## src/rtl/vga_timing_pkg.sv

```systemverilog
// Shared VGA timing presets, sync polarity type and total-period helper.
package vga_timing_pkg;

   typedef enum logic {ACTIVE_LOW = 1'b0, ACTIVE_HIGH = 1'b1} sync_pol_e;

   // 640x480@60, 25.175 MHz nominal pixel rate
   localparam int        VGA640_H_ACTIVE = 640;
   localparam int        VGA640_H_FP     = 16;
   localparam int        VGA640_H_SYNC   = 96;
   localparam int        VGA640_H_BP     = 48;
   localparam int        VGA640_V_ACTIVE = 480;
   localparam int        VGA640_V_FP     = 10;
   localparam int        VGA640_V_SYNC   = 2;
   localparam int        VGA640_V_BP     = 33;
   localparam sync_pol_e VGA640_HS_POL   = ACTIVE_LOW;
   localparam sync_pol_e VGA640_VS_POL   = ACTIVE_LOW;

   // 800x600@60, 40 MHz nominal pixel rate
   localparam int        VGA800_H_ACTIVE = 800;
   localparam int        VGA800_H_FP     = 40;
   localparam int        VGA800_H_SYNC   = 128;
   localparam int        VGA800_H_BP     = 88;
   localparam int        VGA800_V_ACTIVE = 600;
   localparam int        VGA800_V_FP     = 1;
   localparam int        VGA800_V_SYNC   = 4;
   localparam int        VGA800_V_BP     = 23;
   localparam sync_pol_e VGA800_HS_POL   = ACTIVE_HIGH;
   localparam sync_pol_e VGA800_VS_POL   = ACTIVE_HIGH;

   function automatic int calc_total(input int active, input int fp, input int sync, input int bp);
      return active + fp + sync + bp;
   endfunction

endpackage

```

## src/rtl/vga_sync_delay.sv

```systemverilog
// Clock-enabled shift register for the valid/hsync/vsync pipeline; DEPTH=0 is a wire.
module vga_sync_delay #(
   parameter int               WIDTH = 1,
   parameter int               DEPTH = 0,
   parameter logic [WIDTH-1:0] INIT  = '0
) (
   input  logic             clk,
   input  logic             rst,
   input  logic             ce,
   input  logic             flush,
   input  logic [WIDTH-1:0] d,
   output logic [WIDTH-1:0] q
);

   if (DEPTH == 0) begin : g_pass
      logic unused_pass;
      assign unused_pass = &{1'b0, clk, rst, ce, flush};
      assign q = d;
   end else begin : g_pipe
      logic [DEPTH-1:0][WIDTH-1:0] stage_q, stage_d;

      always_comb begin
         stage_d = stage_q;
         if (flush) begin
            stage_d = {DEPTH{INIT}};
         end else if (ce) begin
            stage_d[0] = d;
            for (int i = 1; i < DEPTH; i++) stage_d[i] = stage_q[i-1];
         end
      end

      always_ff @(posedge clk or negedge rst) begin
         if (!rst) stage_q <= {DEPTH{INIT}};
         else      stage_q <= stage_d;
      end

      assign q = stage_q[DEPTH-1];
   end

endmodule

```

## src/rtl/vga_timing_gen.sv

```systemverilog
// Parametrised VGA raster timing generator with pixel-enable divider and sync delay line.
// Optional 16-bit frame counter built only when VGA_TIMING_FRAME_CNT_EN is defined.
module vga_timing_gen
   import vga_timing_pkg::*;
#(
   parameter int CNT_W    = 10,
   parameter int H_ACTIVE = VGA640_H_ACTIVE,
   parameter int H_FP     = VGA640_H_FP,
   parameter int H_SYNC   = VGA640_H_SYNC,
   parameter int H_BP     = VGA640_H_BP,
   parameter int V_ACTIVE = VGA640_V_ACTIVE,
   parameter int V_FP     = VGA640_V_FP,
   parameter int V_SYNC   = VGA640_V_SYNC,
   parameter int V_BP     = VGA640_V_BP,
   parameter bit HS_POL   = VGA640_HS_POL,
   parameter bit VS_POL   = VGA640_VS_POL,
   parameter int PIX_DIV  = 4,
   parameter int PIPE_DLY = 0
) (
   input  logic             clk,
   input  logic             rst,
   input  logic             en,
   output logic             pix_ce,
   output logic [CNT_W-1:0] h_cnt,
   output logic [CNT_W-1:0] v_cnt,
   output logic             valid,
   output logic             hsync,
   output logic             vsync,
   output logic             line_start,
   output logic             frame_start,
   output logic             vblank_tick,
   output logic [15:0]      frame_cnt
);

   localparam int H_TOTAL = calc_total(H_ACTIVE, H_FP, H_SYNC, H_BP);
   localparam int V_TOTAL = calc_total(V_ACTIVE, V_FP, V_SYNC, V_BP);
   localparam int HS_BEG  = H_ACTIVE + H_FP;
   localparam int HS_END  = H_ACTIVE + H_FP + H_SYNC;
   localparam int VS_BEG  = V_ACTIVE + V_FP;
   localparam int VS_END  = V_ACTIVE + V_FP + V_SYNC;
   localparam int DIV_W   = (PIX_DIV > 1) ? $clog2(PIX_DIV) : 1;

   localparam logic [DIV_W-1:0] DIV_LAST = DIV_W'(PIX_DIV - 1);
   localparam logic [CNT_W-1:0] H_LAST   = CNT_W'(H_TOTAL - 1);
   localparam logic [CNT_W-1:0] V_LAST   = CNT_W'(V_TOTAL - 1);
   localparam logic [CNT_W-1:0] V_VBLANK = CNT_W'(V_ACTIVE);

   if (H_TOTAL > 2**CNT_W || V_TOTAL > 2**CNT_W) begin : g_bad_cnt_w
      $error("vga_timing_gen: H_TOTAL or V_TOTAL does not fit in CNT_W bits");
   end
   if (PIX_DIV < 1 || PIPE_DLY < 0 || PIPE_DLY > 7) begin : g_bad_param
      $error("vga_timing_gen: PIX_DIV or PIPE_DLY out of range");
   end

   logic             run_q, run_d;
   logic [DIV_W-1:0] div_q, div_d;
   logic [CNT_W-1:0] h_cnt_q, h_cnt_d, v_cnt_q, v_cnt_d;
   logic             valid_r_q, valid_r_d, hs_r_q, hs_r_d, vs_r_q, vs_r_d;
   logic             h_wrap;
   logic [2:0]       dly_q;

   // run_q holds the divider at 0 for the first enabled clk, so pix_ce lands PIX_DIV clks after en
   assign pix_ce = run_q && (div_q == DIV_LAST);
   assign h_wrap = (h_cnt_q == H_LAST);

   always_comb begin
      run_d     = en;
      div_d     = '0;
      h_cnt_d   = h_cnt_q;
      v_cnt_d   = v_cnt_q;
      valid_r_d = valid_r_q;
      hs_r_d    = hs_r_q;
      vs_r_d    = vs_r_q;
      if (!en) begin
         h_cnt_d   = '0;
         v_cnt_d   = '0;
         valid_r_d = 1'b0;
         hs_r_d    = ~HS_POL;
         vs_r_d    = ~VS_POL;
      end else begin
         if (run_q && div_q != DIV_LAST) div_d = div_q + DIV_W'(1);
         if (pix_ce) begin
            h_cnt_d = h_wrap ? '0 : h_cnt_q + CNT_W'(1);
            if (h_wrap) v_cnt_d = (v_cnt_q == V_LAST) ? '0 : v_cnt_q + CNT_W'(1);
            valid_r_d = (int'(h_cnt_q) < H_ACTIVE) && (int'(v_cnt_q) < V_ACTIVE);
            hs_r_d    = (int'(h_cnt_q) >= HS_BEG && int'(h_cnt_q) < HS_END) ? HS_POL : ~HS_POL;
            vs_r_d    = (int'(v_cnt_q) >= VS_BEG && int'(v_cnt_q) < VS_END) ? VS_POL : ~VS_POL;
         end
      end
   end

   always_ff @(posedge clk or negedge rst) begin
      if (!rst) begin
         run_q     <= 1'b0;
         div_q     <= '0;
         h_cnt_q   <= '0;
         v_cnt_q   <= '0;
         valid_r_q <= 1'b0;
         hs_r_q    <= ~HS_POL;
         vs_r_q    <= ~VS_POL;
      end else begin
         run_q     <= run_d;
         div_q     <= div_d;
         h_cnt_q   <= h_cnt_d;
         v_cnt_q   <= v_cnt_d;
         valid_r_q <= valid_r_d;
         hs_r_q    <= hs_r_d;
         vs_r_q    <= vs_r_d;
      end
   end

   vga_sync_delay #(
      .WIDTH (3),
      .DEPTH (PIPE_DLY),
      .INIT  ({1'b0, ~HS_POL, ~VS_POL})
   ) u_sync_delay (
      .clk   (clk),
      .rst   (rst),
      .ce    (pix_ce),
      .flush (!en),
      .d     ({valid_r_q, hs_r_q, vs_r_q}),
      .q     (dly_q)
   );

   assign {valid, hsync, vsync} = dly_q;
   assign h_cnt       = h_cnt_q;
   assign v_cnt       = v_cnt_q;
   assign line_start  = pix_ce && (h_cnt_q == '0);
   assign frame_start = line_start && (v_cnt_q == '0);
   assign vblank_tick = line_start && (v_cnt_q == V_VBLANK);

`ifdef VGA_TIMING_FRAME_CNT_EN
   logic [15:0] frame_cnt_q, frame_cnt_d;

   always_comb frame_cnt_d = frame_start ? frame_cnt_q + 16'd1 : frame_cnt_q;

   always_ff @(posedge clk or negedge rst) begin
      if (!rst) frame_cnt_q <= '0;
      else      frame_cnt_q <= frame_cnt_d;
   end

   assign frame_cnt = frame_cnt_q;
`else
   assign frame_cnt = 16'h0;
`endif

endmodule

```

## config.mk

```make
export PLATFORM = ihp-sg13g2
export DESIGN_NAME = vga_timing_gen
export DESIGN_NICKNAME = d
export VERILOG_FILES = /design/src/rtl/vga_timing_pkg.sv /design/src/rtl/vga_sync_delay.sv /design/src/rtl/vga_timing_gen.sv
export SDC_FILE = /design/constraint.sdc
export NUM_CORES = 1
export LEC_CHECK = 0
export ABC_AREA = 0
export BUFFER_PORTS_ARGS = -buffer_cell sg13g2_buf_2
export CORE_ASPECT_RATIO = 1.4
export CORE_UTILIZATION = 40
export CTS_CLUSTER_DIAMETER = 80
export CTS_CLUSTER_SIZE = 5
export DETAILED_ROUTE_END_ITERATION = 7
export SLEW_MARGIN = 20
export SYNTH_ARGS = -nofsm -noshare
export SYNTH_HDL_FRONTEND = slang
export SYNTH_SLANG_ARGS = --single-unit
```

## constraint.sdc

```tcl
create_clock -name clk -period 3.3 [get_ports clk]
set_input_delay 0.66 -clock clk [delete_from_list [all_inputs] [get_ports clk]]
set_output_delay 0.66 -clock clk [all_outputs]
set_load 0.03 [all_outputs]
```

==> run summary, run 1 <==
Kind of end point of the critical path: output pin
Worst clock skew: 4.053 ps
Number of global-route vias before repair: 1301
Routability cong.: 0.5180
Total power draw: 0.6040 mW
Layout area overhead: 13.23%
WP data required: 2640 ps
IO Pins: 46
CP Class: flip-flop to output pin
First-pass iteration count of the detailed router: 4
Syn Area/Cell: 15.80 sq um
Hold Crit Start: div_q[0]
Final Cycle Share: 54.22%
Worst-path fanout max: 3
Via/cell ratio: 5.732
Root Buffer: buf_4
# Taps: 0
# nets final: 216
Final std cells w/o fill: 213
Crit Reg-Reg Startpoint: div_q[0]
Most common cell after layout, fill and taps aside: buf_2
Max VDD drop: 2057 uV
DRC violations left: 0
R2R cell count: 8
Crit path DAT: 1130 ps
Htree depth: 2
Pre-CTS setup slack: 1699 ps
I/O Buffers: 29
Post-synthesis register bit count: 26
Sequential-to-total area share from yosys stat: 47.15%
Via count: 1221
Ys Warns: 1
Max Transition Viols Final: 0
Clk pin slew, worst setup/hold paths: 40 ps
TritonCTS clock tree: done
ANT cells: 0
Least-Margin Pin Slew: 233.2 ps
Highest clock rate: 558.9 MHz
Final setup fails: 0
Pin count of the biggest net entering global routing: 9
Share of cells above drive strength 1: 18.31%
CP cell instances: nand3_1 > nor2_1 > and4_1 > and4_1 > buf_2
Worst Hold Class: flip-flop to flip-flop
CP max stage cell: dfrbpq_1
Row cnt: 25
Total CTS buffers: 5
Die W: 104.5 microns
Drt total wl: 4930 microns
Library cells used by synthesis: 32
DRT iter0 DRCs: 113
Final HPWL DP: 3966 microns
Maxcap violations: 0
CTS Buffer Depth: 2
WHS Path Cells: 1
Startpoint types: flip-flop
Worst hold endpoint: div_q[0]
Die H: 132.2 microns
Status: finished clean
RSZ-0062 raised after global routing: no
Congestion Overflow GR: 0
Fin worst setup slack: 1511 ps
Hold WS: 287.3 ps
Most used cell, CP: and4_1
DP Cell Count: 206
Lkg Pwr: 224.8 nW
Routed WL per cell: 23.15 microns
Initial Util: 41.36%
Post-Synthesis Cells: 171
Mapped cell area: 2702 sq um
First-pass GRT wire length: 8373 microns
Max_slew headroom: 90.70%
Cts hold-fix bufs: 0
Slowest Stage Delay on Critical Path: 210 ps
R2r setup slk: 1910 ps
# Post-CTS Setup Buffers: 0
Total Routing Usage GR: 5.452%
Number of max-fanout violations in the final report: 0
Power per cell area: 197.4 nW/um^2
RR Endpoint: v_cnt[2]
Initial antenna violation count: 0
# resized after CTS: 0
Most frequent cells in the layout: 29 x buf_2, 26 x dfrbpq_1, 17 x nor2_1
Worst-skew pair later-pin latency: 190 ps
Overall die area: 13810 sq um
Hold Fails Final Rpt: 0
Final instance area: 3059 sq um
Routed Antenna Nets: 0
Final min period: 1789 ps
Utilization after layout: 46.83%
Core region area: 6532 sq um
CTS sink cnt: 26
Sum of negative setup slack: 0 ps
Post-DP Area: 2976 sq um
==> synthesized netlist by cell type <==
cell type,n,share of area [%]
dfrbpq_1,26,47
buf_1,17,4.6
nor2_1,17,4.6
nand3_1,12,4.0
a21oi_1,11,3.7
nand2_1,9,2.4
o21ai_1,9,3.0
inv_1,7,1.4
xnor2_1,7,3.8
and3_1,6,2.8
and2_1,5,1.7
nand4_1,5,2.0
nor3_1,5,1.7
and4_1,4,2.1
nor4_1,4,1.6
a21o_1,3,1.4
a22oi_1,3,1.2
xor2_1,3,1.6
buf_4,2,1.1
mux2_1,2,1.3
or2_1,2,0.67
or3_1,2,0.94
a21oi_2,1,0.54
buf_2,1,0.34
buf_8,1,0.87
inv_4,1,0.40
nand2b_2,1,0.54
nand3b_1,1,0.47
nor2b_1,1,0.34
nor3_2,1,0.60
nor4_2,1,0.81
tielo,1,0.27
==> worst max-delay path by stage <==
stage	startpoint	to	slack (ps)
6_report	div_q[0]	frame_start	1510
5_1_grt	h_cnt[4]	frame_start	1380
4_1_cts	div_q[0]	frame_start	1480
3_5_place_dp	en	v_cnt[3]	1700
3_3_place_gp	div_q[0]	frame_start	1730
2_1_floorplan	h_cnt[2]	frame_start	1650
==> registers in the layout, indices dropped and copies added (netlist names) <==
name       cells
div_q          2
h_cnt         10
hs_r_q         1
run_q          1
v_cnt         10
valid_r_q      1
vs_r_q         1
==> critical path, delay by kind of cell (launching register included) <==
| kind | cells | cell delay, ps |
|---|---|---|
| simple gates | 4 | 610 |
| flops | 1 | 210 |
| buf+inv | 1 | 120 |
==> per-layer routing <==
metal	vias to the layer above	track usage, %	wire length [microns]
Metal1	673	-	-
Metal2	536	14.53	2826
Metal3	12	8.037	2027
Metal4	0	0	76
Metal5	-	0	0
==> cell type report <==
type	instances	area, sq um
multi-input combinational	115	1187
clock buffer	5	72.58
clock inverter	2	10.89
timing repair buffer	41	350.2
tie	16	116.1
fill	403	3473
sequential	26	1274
inverter	8	48.99
==> power by group <==
part           switching (mW)  internal, mW
Clock                  0.0640        0.0578
Sequential            0.00510         0.433
Combinational          0.0343       0.00951
==> cell families after synthesis <==
kind of cell | Yosys count | share of synthesized area, %
mux | 2 | 1.343
other cells | 1 | 0.2686
flops | 26 | 47.15
compound gates | 27 | 9.869
buf+inv | 29 | 8.664
xor+xnor | 10 | 5.373
simple gates | 76 | 27.33
Note: power is estimated with default switching activity, not from simulation.
==> inputs of run 2 (changes only) <==
==> constraint.sdc (replaced) <==
create_clock -name clk -period 1.8 [get_ports clk]
set_input_delay 0.36 -clock clk [delete_from_list [all_inputs] [get_ports clk]]
set_output_delay 0.36 -clock clk [all_outputs]
set_load 0.03 [all_outputs]
==> run summary, run 2 (synthesis gave the netlist of run 1 again) <==
ANT cells: 0
Most used cell, CP: and4_1
Routed Antenna Nets: 0
Total Routing Usage GR: 5.422%
Cts hold-fix bufs: 0
WP buf/inv: 1
Status: finished clean
Root Buffer: buf_4
Routability cong.: 0.5134
# Taps: 0
Row cnt: 25
Pre-CTS setup slack: 379.4 ps
Worst Hold Class: flip-flop to flip-flop
Die H: 132.2 microns
First-pass GRT wire length: 8100 microns
Power per cell area: 362.1 nW/um^2
WHS Path Cells: 1
CTS Buffer Depth: 2
Max_slew headroom: 88.01%
Htree depth: 2
Number of max-fanout violations in the final report: 0
Via/cell ratio: 5.744
Final std cells w/o fill: 215
Max VDD drop: 1273 uV
Clk pin slew, worst setup/hold paths: 50 ps
CP cell instances: nand3_1 > nor2_1 > and4_1 > and4_1 > buf_2
R2R cell count: 7
Most common cell after layout, fill and taps aside: buf_2
CP max stage cell: nand3_1
CP top delay family: simple AND/OR/NAND/NOR gates
DRC violations left: 0
CP Depth: 5
Share of cells above drive strength 1: 18.14%
Total CTS buffers: 5
Final Cycle Share: 90.87%
Hold Fails Final Rpt: 0
Most frequent cells in the layout: 29 x buf_2, 26 x dfrbpq_1, 17 x nor2_1
Die W: 104.5 microns
Highest clock rate: 611.4 MHz
Total power draw: 1.113 mW
Fin worst setup slack: 164.4 ps
Worst-skew pair later-pin latency: 200 ps
First-pass iteration count of the detailed router: 4
Final HPWL DP: 4097 microns
Final setup fails: 0
Slowest Stage Delay on Critical Path: 250 ps
Core region area: 6532 sq um
Sum of negative setup slack: 0 ps
Lkg Pwr: 222.2 nW
CTS sink cnt: 26
TritonCTS clock tree: done
Kind of end point of the critical path: output pin
Overall die area: 13810 sq um
I/O Buffers: 29
# resized after CTS: 0
CP Class: flip-flop to output pin
Congestion Overflow GR: 0
Maxcap violations: 0
Initial Util: 41.36%
Startpoint types: flip-flop
Least-Margin Pin Slew: 300.7 ps
Layout area overhead: 13.77%
Final min period: 1636 ps
Initial antenna violation count: 0
Crit path DAT: 1280 ps
RSZ-0062 raised after global routing: no
Via count: 1235
WP data required: 1440 ps
Drt total wl: 5132 microns
DP Cell Count: 208
IO Pins: 46
# nets final: 218
Max Transition Viols Final: 0
Routed WL per cell: 23.87 microns
# Post-CTS Setup Buffers: 0
Pin count of the biggest net entering global routing: 9
DRT iter0 DRCs: 69
Number of global-route vias before repair: 1237
Worst clock skew: 2.821 ps
Worst-path fanout max: 5
## run 2: changes by cell type in the layout (fill, tap and decap cells not counted), sizes merged
cell and delta:
buf +2
## run 2: routing by layer
metal   vias to the layer above  track usage, %  wire, microns
Metal5                        -               0              0
Metal4                        0               0             86
Metal3                       26           8.143           2126
Metal2                      534           14.26           2919
Metal1                      675               -              -
## run 2: area by class of cell
class | count | area [sq um]
clock buffers | 5 | 72.58
repair buffers | 43 | 364.7
clock inverters | 2 | 10.89
tie cells | 16 | 116.1
flip-flops and latches | 26 | 1274
fillers | 417 | 3458
inverters | 8 | 48.99
multi-input cells | 115 | 1187
## run 2: report_power, final
| part | internal, mW | switching (mW) |
|---|---|---|
| registers | 0.794 | 0.00917 |
| clock network | 0.106 | 0.122 |
| logic | 0.0181 | 0.0641 |
| total | 0.918 | 0.195 |
## run 2: stage by stage
step | utilization, % | hold slack [ps] | cell area, sq um
6_report | 47.06 | 287.3 | 3074
5_1_grt | 47.06 | 306.9 | 3074
4_1_cts | 47.06 | 293.1 | 3074
3_5_place_dp | 45.78 | 279.8 | 2990
3_3_place_gp | 45.78 | 266.3 | 2990
2_1_floorplan | - | 255.5 | 2811
## run 2: path summary, 6_finish.rpt
check | from | end | slack, ps
max in group asynchronous | rst | v_cnt[8] | 990
min in group asynchronous | rst | h_cnt[9] | 350
worst min-delay path | div_q[0] | div_q[0] | 290
worst max register to register | div_q[0] | v_cnt[2] | 440
worst max-delay path | div_q[0] | frame_start | 160
worst min register to register | div_q[0] | div_q[0] | 290
==> inputs of run 3 (changes only) <==
--- a/config.mk
+++ b/config.mk
@@ -8,7 +8,7 @@
 export ABC_AREA = 0
 export BUFFER_PORTS_ARGS = -buffer_cell sg13g2_buf_2
 export CORE_ASPECT_RATIO = 1.4
-export CORE_UTILIZATION = 40
+export CORE_UTILIZATION = 30
 export CTS_CLUSTER_DIAMETER = 80
 export CTS_CLUSTER_SIZE = 5
 export DETAILED_ROUTE_END_ITERATION = 7
==> run summary, run 3 (synthesis gave the netlist of run 1 again) <==
Status: finished clean
# nets final: 217
Die H: 147.3 microns
I/O Buffers: 29
CP top delay family: simple AND/OR/NAND/NOR gates
# Post-CTS Setup Buffers: 0
Worst-path fanout max: 5
Sum of negative setup slack: 0 ps
Power per cell area: 363.0 nW/um^2
Drt total wl: 5405 microns
Lkg Pwr: 362.2 nW
Crit Reg-Reg Startpoint: div_q[0]
Final HPWL DP: 4234 microns
R2r setup slk: 450 ps
Routed Antenna Nets: 0
Crit path DAT: 1270 ps
Final Cycle Share: 90.52%
Slowest Stage Delay on Critical Path: 240 ps
Worst clock skew: 7.903 ps
Max VDD drop: 2305 uV
Root Buffer: buf_4
CP Depth: 5
Initial antenna violation count: 0
Final instance area: 3066 sq um
Most frequent cells in the layout: 29 x buf_2, 26 x dfrbpq_1, 17 x nor2_1
Via count: 1247
Kind of end point of the critical path: output pin
Least-Margin Pin Slew: 261.0 ps
R2R cell count: 7
Layout area overhead: 13.50%
Core region area: 8735 sq um
CP Class: flip-flop to output pin
First-pass GRT wire length: 8582 microns
Number of max-fanout violations in the final report: 0
ANT cells: 0
RSZ-0062 raised after global routing: no
Via/cell ratio: 5.827
Congestion Overflow GR: 0
Routability cong.: 0.5015
WP data required: 1440 ps
Final std cells w/o fill: 214
Max Transition Viols Final: 0
TritonCTS clock tree: done
Hold Fails Final Rpt: 0
Cts hold-fix bufs: 0
Hold WS: 282.4 ps
Clk pin slew, worst setup/hold paths: 40 ps
Total power draw: 1.113 mW
Fin worst setup slack: 170.6 ps
DRT iter0 DRCs: 92
First-pass iteration count of the detailed router: 3
Overall die area: 16970 sq um
Die W: 115.2 microns
Most common cell after layout, fill and taps aside: buf_2
Crit. Startpoint: div_q[0]
Post-DP Area: 2983 sq um
CTS sink cnt: 26
CTS Buffer Depth: 2
Number of global-route vias before repair: 1309
CP cell instances: nand3_1 > nor2_1 > and4_1 > and4_1 > buf_2
RR Endpoint: v_cnt[4]
Total Routing Usage GR: 4.563%
Initial Util: 30.93%
Startpoint types: flip-flop
DP Cell Count: 207
Max_slew headroom: 89.59%
Maxcap violations: 0
Final min period: 1629 ps
DRC violations left: 0
Total CTS buffers: 5
Routed WL per cell: 25.26 microns
Row cnt: 29
Pin count of the biggest net entering global routing: 9
Highest clock rate: 613.7 MHz
IO Pins: 46
Worst Hold Class: flip-flop to flip-flop
# resized after CTS: 0
WP buf/inv: 1
Fill cells: 583
# Taps: 0
Htree depth: 2
Pre-CTS setup slack: 375.6 ps
Utilization after layout: 35.11%
CP max stage cell: nand3_1
Worst-skew pair later-pin latency: 200 ps
Most used cell, CP: and4_1
Crit path capture: frame_start
Final setup fails: 0
Share of cells above drive strength 1: 18.22%
[run 3: cell type report]
| type | count | area [sq um] | area share, % |
|---|---|---|---|
| multi-input combinational | 115 | 1187 | 38.70 |
| timing repair buffer | 42 | 357.4 | 11.66 |
| clock buffer | 5 | 72.58 | 2.367 |
| clock inverter | 2 | 10.89 | 0.3550 |
| inverter | 8 | 48.99 | 1.598 |
| tie | 16 | 116.1 | 3.787 |
| sequential | 26 | 1274 | 41.54 |
[run 3: layer usage]
layer / up-vias / global-route usage, % / wire length (microns)
Metal1: 668 / - / -
Metal2: 569 / 13.28 / 3142
Metal3: 10 / 6.049 / 2177
Metal4: 0 / 0 / 86
Metal5: - / 0 / 0
[run 3: how the worst min path moves through the flow]
stage / startpoint / end / slack (ps) / cells after the start
finish: div_q[0] / div_q[0] / 280 / 1
global route: div_q[0] / div_q[0] / 300 / 1
CTS: div_q[0] / div_q[0] / 290 / 1
detailed placement: div_q[0] / div_q[0] / 280 / 1
global placement: div_q[0] / div_q[0] / 270 / 1
floorplan: div_q[0] / div_q[0] / 260 / 1
[run 3: power breakdown]
group,internal (mW),switching [mW]
Clock,0.106,0.122
Sequential,0.794,0.0102
Combinational,0.0177,0.0628
